[src/rtl/uart_rx_sampler.sv]
// UART receive stage: 2-flop rx synchronizer, mid-bit oversampled 8N1 framing, valid/ready output.
// Optional parity bit between data and stop is enabled by defining RX_PARITY_EN.
module uart_rx_sampler #(
  parameter int DATA_BITS  = 8,
  parameter int OVERSAMPLE = 16,
  parameter int PARITY_ODD = 0
) (
  input  logic                 clk_in,
  input  logic                 rst,
  input  logic                 baud_tick,
  input  logic                 rx,
  output logic [DATA_BITS-1:0] rx_data,
  output logic                 rx_valid,
  input  logic                 rx_ready,
  output logic                 frame_error,
  output logic                 overrun_error,
  output logic                 parity_error
);

  localparam int CW = $clog2(OVERSAMPLE);
  localparam int IW = $clog2(DATA_BITS);
  localparam logic [CW-1:0] CNT_HALF = CW'(OVERSAMPLE / 2 - 1);
  localparam logic [CW-1:0] CNT_LAST = CW'(OVERSAMPLE - 1);
  localparam logic [IW-1:0] IDX_LAST = IW'(DATA_BITS - 1);

  if (DATA_BITS < 5 || DATA_BITS > 9 || OVERSAMPLE < 4 || (OVERSAMPLE % 2) != 0 ||
      PARITY_ODD < 0 || PARITY_ODD > 1) begin : g_param_check
    $error("uart_rx_sampler: unsupported parameter set");
  end

  typedef enum logic [2:0] {S_IDLE, S_START, S_DATA, S_PARITY, S_STOP} state_t;

  state_t               r_state;
  state_t               w_state_nxt;
  logic                 r_rx_meta;
  logic                 r_rx_s;
  logic [CW-1:0]        r_cnt;
  logic [IW-1:0]        r_bit_idx;
  logic [DATA_BITS-1:0] r_shift;
  logic                 r_wait_high;
  logic                 r_done;
  logic                 r_stop_bit;
  logic                 w_cnt_half;
  logic                 w_cnt_last;
  logic                 w_cnt_clr;
  logic                 w_cnt_inc;
  logic                 w_idx_clr;
  logic                 w_shift_en;
  logic                 w_stop_en;
  logic                 w_par_ok;

  assign w_cnt_half = (r_cnt == CNT_HALF);
  assign w_cnt_last = (r_cnt == CNT_LAST);

  always_ff @(posedge clk_in) begin
    if (rst) r_state <= S_IDLE;
    else     r_state <= w_state_nxt;
  end

  always_comb begin
    w_state_nxt = r_state;
    if (baud_tick) begin
      case (r_state)
        S_IDLE:   if (!r_rx_s && !r_wait_high) w_state_nxt = S_START;
        S_START:  if (w_cnt_half) w_state_nxt = r_rx_s ? S_IDLE : S_DATA;
`ifdef RX_PARITY_EN
        S_DATA:   if (w_cnt_last && r_bit_idx == IDX_LAST) w_state_nxt = S_PARITY;
`else
        S_DATA:   if (w_cnt_last && r_bit_idx == IDX_LAST) w_state_nxt = S_STOP;
`endif
        S_PARITY: if (w_cnt_last) w_state_nxt = S_STOP;
        S_STOP:   if (w_cnt_last) w_state_nxt = S_IDLE;
        default:  w_state_nxt = S_IDLE;
      endcase
    end
  end

  always_comb begin
    w_cnt_clr  = 1'b0;
    w_cnt_inc  = 1'b0;
    w_idx_clr  = 1'b0;
    w_shift_en = 1'b0;
    w_stop_en  = 1'b0;
    if (baud_tick) begin
      case (r_state)
        S_START: begin
          w_cnt_clr = w_cnt_half;
          w_cnt_inc = !w_cnt_half;
          w_idx_clr = w_cnt_half;
        end
        S_DATA: begin
          w_cnt_clr  = w_cnt_last;
          w_cnt_inc  = !w_cnt_last;
          w_shift_en = w_cnt_last;
        end
        S_PARITY: begin
          w_cnt_clr = w_cnt_last;
          w_cnt_inc = !w_cnt_last;
        end
        S_STOP: begin
          w_cnt_clr = w_cnt_last;
          w_cnt_inc = !w_cnt_last;
          w_stop_en = w_cnt_last;
        end
        default: w_cnt_clr = 1'b1;
      endcase
    end
  end

`ifdef RX_PARITY_EN
  logic r_par_bit;

  // Even sense: parity bit equals XOR of the data; odd sense inverts it.
  assign w_par_ok = (r_par_bit == ((^r_shift) ^ 1'(PARITY_ODD)));

  always_ff @(posedge clk_in) begin
    if (rst) begin
      r_par_bit    <= 1'b0;
      parity_error <= 1'b0;
    end else begin
      if (baud_tick && r_state == S_PARITY && w_cnt_last) r_par_bit <= r_rx_s;
      parity_error <= r_done && r_stop_bit && !w_par_ok;
    end
  end
`else
  assign w_par_ok     = 1'b1;
  assign parity_error = 1'b0;
`endif

  always_ff @(posedge clk_in) begin
    if (rst) begin
      r_rx_meta     <= 1'b1;
      r_rx_s        <= 1'b1;
      r_cnt         <= '0;
      r_bit_idx     <= '0;
      r_shift       <= '0;
      r_wait_high   <= 1'b0;
      r_done        <= 1'b0;
      r_stop_bit    <= 1'b0;
      rx_data       <= '0;
      rx_valid      <= 1'b0;
      frame_error   <= 1'b0;
      overrun_error <= 1'b0;
    end else begin
      r_rx_meta <= rx;
      r_rx_s    <= r_rx_meta;

      if (w_cnt_clr)      r_cnt <= '0;
      else if (w_cnt_inc) r_cnt <= r_cnt + CW'(1);

      if (w_idx_clr)       r_bit_idx <= '0;
      else if (w_shift_en) r_bit_idx <= r_bit_idx + IW'(1);

      if (w_shift_en) r_shift <= {r_rx_s, r_shift[DATA_BITS-1:1]};

      r_done <= w_stop_en;
      if (w_stop_en) r_stop_bit <= r_rx_s;

      // A low stop bit may be a break; hold off new starts until the line is seen high.
      if (w_stop_en && !r_rx_s)                          r_wait_high <= 1'b1;
      else if (baud_tick && r_state == S_IDLE && r_rx_s) r_wait_high <= 1'b0;

      frame_error   <= 1'b0;
      overrun_error <= 1'b0;
      if (rx_valid && rx_ready) rx_valid <= 1'b0;

      if (r_done) begin
        if (!r_stop_bit) begin
          frame_error <= 1'b1;
        end else if (w_par_ok) begin
          if (!rx_valid || rx_ready) begin
            rx_data  <= r_shift;
            rx_valid <= 1'b1;
          end else begin
            overrun_error <= 1'b1;
          end
        end
      end
    end
  end

endmodule

[config.mk]
export PLATFORM = asap7
export DESIGN_NAME = uart_rx_sampler
export DESIGN_NICKNAME = d
export VERILOG_FILES = /design/src/rtl/uart_rx_sampler.sv
export SDC_FILE = /design/constraint.sdc
export NUM_CORES = 1
export LEC_CHECK = 0
export ABC_AREA = 0
export BUFFER_PORTS_ARGS = -buffer_cell BUFx4_ASAP7_75t_R
export CAP_MARGIN = 20
export CORE_MARGIN = 1.5
export CORE_UTILIZATION = 45
export CORNER = BC
export DETAILED_ROUTE_END_ITERATION = 10
export GPL_TIMING_DRIVEN = 0
export PLACE_DENSITY = 0.65
export SLEW_MARGIN = 20
export SYNTH_ARGS = -nofsm -noshare
export SYNTH_HDL_FRONTEND = slang
export SYNTH_SLANG_ARGS = --single-unit
[constraint.sdc]
# times in ps, capacitances in fF
create_clock -name clk_in -period 256 [get_ports clk_in]
set_clock_uncertainty 15 [all_clocks]
set_input_delay 38.4 -clock clk_in [delete_from_list [all_inputs] [get_ports clk_in]]
set_output_delay 38.4 -clock clk_in [all_outputs]
set_load 0.5 [all_outputs]
==> results of run 1 <==
-- per-layer routing --
metal / GRT usage / share of wire / vias to the layer above / wire (um)
M1: - / - / 642 / -
M6: 0 / 0 / 0 / 0
M3: 0.0980 / 0.52 / 51 / 187
M5: 0.0184 / 0.030 / 0 / 11
M2: 0.0952 / 0.40 / 779 / 144
M7: 0 / 0 / - / 0
M4: 0.0206 / 0.052 / 17 / 19
-- path summary, 6_finish.rpt --
check                               start  depth (start not counted)            end
worst min register to register  r_rx_meta                          1         r_rx_s
worst min-delay path             rx_ready                          3  overrun_error
worst max register to register   r_cnt[2]                          6   r_bit_idx[2]
worst max-delay path             r_cnt[2]                          6   r_bit_idx[2]
-- worst min-delay path, stage by stage --
cell   delay (ps)
BUFx4          15
OR5x1          15
INVx1           5
-- Yosys cell counts --
cell type and instances:
AND2x2 5, AND2x4 1, AND3x1 11, AND4x1 2, AND5x1 3, AO211x2 1, AO21x1 7, AO31x2 1
AOI21x1 4, BUFx2 8, BUFx3 1, BUFx6f 1, DFFHQNx1 34, INVx1 28, NAND2x1 26, NAND3x1 1
NOR2x1 6, NOR3x1 1, OA211x2 16, OA21x2 6, OAI21x1 1, OR2x2 3, OR3x1 4, OR4x1 3
OR5x1 3, TIELOx1 1, XOR2x2 2
-- final cells by class --
cell class	count	area, sq um
Buffer	10	0.816
Clock buffer	8	0.787
Fill cell	268	23.3
Inverter	28	1.22
Multi-Input combinational cell	107	10.9
Sequential cell	34	9.91
Tap cell	52	1.52
Tie cell	1	0.0437
Timing Repair Buffer	15	1.47
-- registers in the layout (all words and copies together) (netlist names) --
register and count:
r_shift 8, rx_data 8, r_cnt 4, r_bit_idx 3, r_state 3, frame_error 1
overrun_error 1, r_done 1, r_rx_meta 1, r_rx_s 1, r_stop_bit 1, r_wait_high 1
rx_valid 1
-- cells by family after synthesis --
| kind of cell | after synthesis | share of synthesized area |
|---|---|---|
| compound gates | 36 | 0.180 |
| buf+inv | 38 | 0.0889 |
| flops | 34 | 0.432 |
| simple gates | 69 | 0.283 |
| xor+xnor | 2 | 0.0140 |
| other cells | 1 | 0.00191 |
-- report_power, final --
group	total, mW	switching, mW	internal, mW
logic	0.0204	0.0116	0.00879
clock network	0.134	0.0669	0.0668
registers	0.201	0.00145	0.200
==> results.yml, run 1 <==
synthesis:
  synth.avg_cell_area_sq_um: 0.127
  yosys_warnings: 1
  synth.largest_area_cell: "DFFHQNx1"
  ys_seq_area_frac: 0.432
  synthesis.nets: 185
  netlist.area_leader.share: 0.432
  yosysUniqueCellTypes: 27
  syn_inst: 180
  synth_area_sq_um: 22.9
  ys_ff_latch: 34
  synth_area_leaders: "DFFHQNx1 (43%), NAND2x1 (9.9%), OA211x2 (8.1%)"
cts:
  cts_max_level: 2
  clock-sinks: 34
  cts_buffer_depth: 2
  clk_pin_slew_ps: 23
  cts_root_buf: "BUFx2"
  cts-resized-gates: 0
  tritoncts: "done"
  clk_latency_ps: 37
  cts_setup_buffers: 0
  cts_buffers: 5
  holdBufCountCts: 1
power_and_ir_drop:
  peakVddDrop_mv: 2.10
  powerDensity_nw_per_um2: 13300
  power_mw: 0.356
  power_leakage_nw: 17.3
timing:
  timing.setup.tns_ps: 0
  max_freq_ghz: 4.41
  max_slew_margin: 0.856
  worst_pin_slew_ps: 46.0
  holdWs_ps: 7.97
  period_share: 0.887
  finalHoldViolCount: 0
  drv_slew: 0
  rsz0062_at_grt: "false"
  period_needed_ps: 227
  setup_slack_ps: 29.0
  setup_viol: 0
grt:
  grt_pass1_wl_um: 626
  first_global_vias: 1433
  overflow: 0
  grt_max_degree: 11
  globalRouteTotalUtil: 0.0479
layout:
  syn2layout_area_growth_pct: 16.5
  drive_gt1_frac: 0.335
  final_area_sq_um: 26.7
  antenna_cells: 0
  most-common-layout-cells: "DFFHQNx1 (34), INVx1 (28), NAND2x1 (26)"
  nets: 207
  final_cell_count_no_fill: 255
  final_common_cell: "DFFHQNx1"
  final_util: 0.534
setup_path:
  cp-end-kind: "flip-flop"
  start_kind: "flip-flop"
  critical_path.top_delay_family: "simple AND/OR/NAND/NOR gates"
  crit_fanout: 10
  path_class: "flip-flop to flip-flop"
  crit_buf_inv: 1
  cp.required_ps: 272
  max_stage_delay_ps: 53
  slowest_stage: "DFFHQNx1"
  crit_path_cell_trace: "OR3x1 > OR5x1 > BUFx6f > OR3x1 > XOR2x2 > AND2x4"
  worst_ep_arrival_time_ps: 243
  path_common_cell: "OR3x1"
  r2r_slack_ps: 29
detailed_routing:
  viasPerCell: 5.84
  num_vias: 1489
  remaining_drc_errors: 0
  ant_nets: 0
  wl_per_cell_um: 1.42
  drtPass1Iterations: 4
  drt-total-wl_um: 363
  drt-initial-drc-count: 27
job:
  maxCapViolCount: 0
placed_design:
  portBuffers: 13
  gp_congestion: 0.500
  placed_cell_area_sq_um: 25.8
  pre_cts_ws_ps: 27.4
  dpl.cell_count: 245
  dp_hpwl_um: 282
floorplanning:
  fp-row-count: 26
  dieArea_sq_um: 103
  core_sq_um: 50.0
  die_y_um: 10.1
  start_util: 0.459
  fp.dieW_um: 10.1
  ios: 17
run_status:
  outcome: "completed"
min_path:
  hp-class: "input port to flip-flop"
No activity file was read; power rests on OpenSTA's default activity.
==> run 2: changes to the inputs <==
--- a/config.mk
+++ b/config.mk
@@ -8,6 +8,7 @@
 export ABC_AREA = 0
 export BUFFER_PORTS_ARGS = -buffer_cell BUFx4_ASAP7_75t_R
 export CAP_MARGIN = 20
+export CORE_ASPECT_RATIO = 0.9
 export CORE_MARGIN = 1.5
 export CORE_UTILIZATION = 45
 export CORNER = BC
==> results.yml, run 2 (synthesized netlist as in run 1, its figures left out) <==
run_status:
  outcome: "completed"
cts:
  clk_pin_slew_ps: 22
  cts_buffers: 5
  cts_buffer_depth: 2
  cts-resized-gates: 0
  cts_max_level: 2
  cts_root_buf: "BUFx2"
  holdBufCountCts: 0
  cts_setup_buffers: 0
  clock-sinks: 34
  clk_latency_ps: 37
  tritoncts: "done"
layout:
  syn2layout_area_growth_pct: 14.1
  nets: 205
  drive_gt1_frac: 0.325
  final_cell_count_no_fill: 248
  most-common-layout-cells: "DFFHQNx1 (34), INVx1 (28), NAND2x1 (26)"
  final_common_cell: "DFFHQNx1"
  reg_top3: "r_shift: 8 flops, rx_data: 8 flops, r_cnt: 4 flops"
  antenna_cells: 0
grt:
  grt_max_degree: 11
  first_global_vias: 1439
  grt_pass1_wl_um: 618
  globalRouteTotalUtil: 0.0458
  overflow: 0
timing:
  period_needed_ps: 228
  setup_viol: 0
  max_freq_ghz: 4.39
  period_share: 0.890
  worst_pin_slew_ps: 49.3
  max_slew_margin: 0.846
  timing.setup.tns_ps: 0
  rsz0062_at_grt: "false"
  finalHoldViolCount: 0
  drv_slew: 0
power_and_ir_drop:
  power_leakage_nw: 17.0
  powerDensity_nw_per_um2: 12200
  clkPwrFrac: 0.307
  switching_power_mw: 0.0749
  p_sw_frac: 0.234
  internal-power_mw: 0.245
  seqPwrFrac: 0.631
  peakVddDrop_mv: 2.58
  p_comb_frac: 0.062
setup_path:
  crit_path_start: "r_cnt[2]"
  path_common_cell: "OR3x1"
  rr_endpoint: "r_bit_idx[2]"
  r2r_slack_ps: 28
  worst_ep_arrival_time_ps: 245
  cp.required_ps: 273
  critical_path.top_delay_family: "simple AND/OR/NAND/NOR gates"
  reg2reg_from: "r_cnt[2]"
  crit_path_cell_trace: "OR3x1 > OR5x1 > BUFx6f > OR3x1 > XOR2x2 > AND2x4"
  max_stage_delay_ps: 53
  worst-r2r-cell-count: 6
  start_kind: "flip-flop"
  slowest_stage: "DFFHQNx1"
  path_class: "flip-flop to flip-flop"
  cp-end-kind: "flip-flop"
  crit_buf_inv: 1
  crit_fanout: 10
  worstSetupEndpoint: "r_bit_idx[2]"
  cp.depth: 6
detailed_routing:
  drt-total-wl_um: 369
  drtPass1Iterations: 3
  wl_m2_um: 169
  wl_per_cell_um: 1.49
  viasPerCell: 6.13
  drt-initial-drc-count: 19
  remaining_drc_errors: 0
  wl_m4_um: 27
  ant_nets: 0
  wl_m3_um: 164
  num_vias: 1520
job:
  maxCapViolCount: 0
floorplanning:
  start_util: 0.472
  core_sq_um: 48.6
  dieArea_sq_um: 103
  ios: 17
  fp.dieW_um: 10.5
  die_y_um: 9.77
  fp-row-count: 24
placed_design:
  portBuffers: 13
  dp_hpwl_um: 281
  dpl.cell_count: 241
  gp_congestion: 0.477
min_path:
  hp-class: "input port to flip-flop"
[run 2: cell count changes in the layout (fill, tap and decap cells not counted), sizes merged]
cell	delta
BUF	-3
[run 2: worst register-to-register path, stage by stage (launching register included)]
cell and delay [ps]:
DFFHQNx1 53, OR3x1 31, OR5x1 37, BUFx6f 19, OR3x1 27, XOR2x2 27
AND2x4 14
[run 2: layout make-up]
type	instances	area (sq um)
Tie cell	1	0.0437
Buffer	10	0.816
Timing Repair Buffer	13	1.33
Inverter	28	1.22
Multi-Input combinational cell	107	10.9
Tap cell	48	1.40
Sequential cell	34	9.91
Fill cell	266	22.5
Clock buffer	7	0.510
[run 2: stage by stage]
stage	total power, mW	setup slack, ps	hold WS, ps	cell area, sq um	util
floorplan	0.226	34.7	15.4	22.9	-
global placement	0.229	28.0	15.9	25.7	0.528
detailed placement	0.230	24.6	15.9	25.7	0.528
CTS	0.321	28.6	1.10	26.2	0.538
global route	0.327	25.0	0.531	26.2	0.538
finish	0.320	28.2	0.603	26.2	0.538
[run 2: power groups by stage]
stage	logic, mW	registers [mW]	clock network, mW
floorplan	0.0167	0.209	0
global placement	0.0197	0.210	0
detailed placement	0.0199	0.210	0
CTS	0.0199	0.202	0.0997
global route	0.0209	0.201	0.105
finish	0.0199	0.202	0.0981
[run 2: worst min-delay path by stage]
stage	start	end	slack (ps)	depth (start not counted)
floorplan	r_rx_meta	r_rx_s	15	1
detailed placement	r_rx_meta	r_rx_s	16	1
finish	rst	r_wait_high	0.6	2
global placement	r_rx_meta	r_rx_s	16	1
global route	rst	r_wait_high	0.5	2
CTS	rst	r_wait_high	1	2
[run 2: layer usage]
metal | global-route usage | part of all wire | up-vias
M1 | - | - | 637
M6 | 0 | 0 | 0
M2 | 0.109 | 0.46 | 810
M7 | 0 | 0 | -
M3 | 0.0797 | 0.44 | 61
M5 | 0.0152 | 0.019 | 0
M4 | 0.0215 | 0.073 | 12
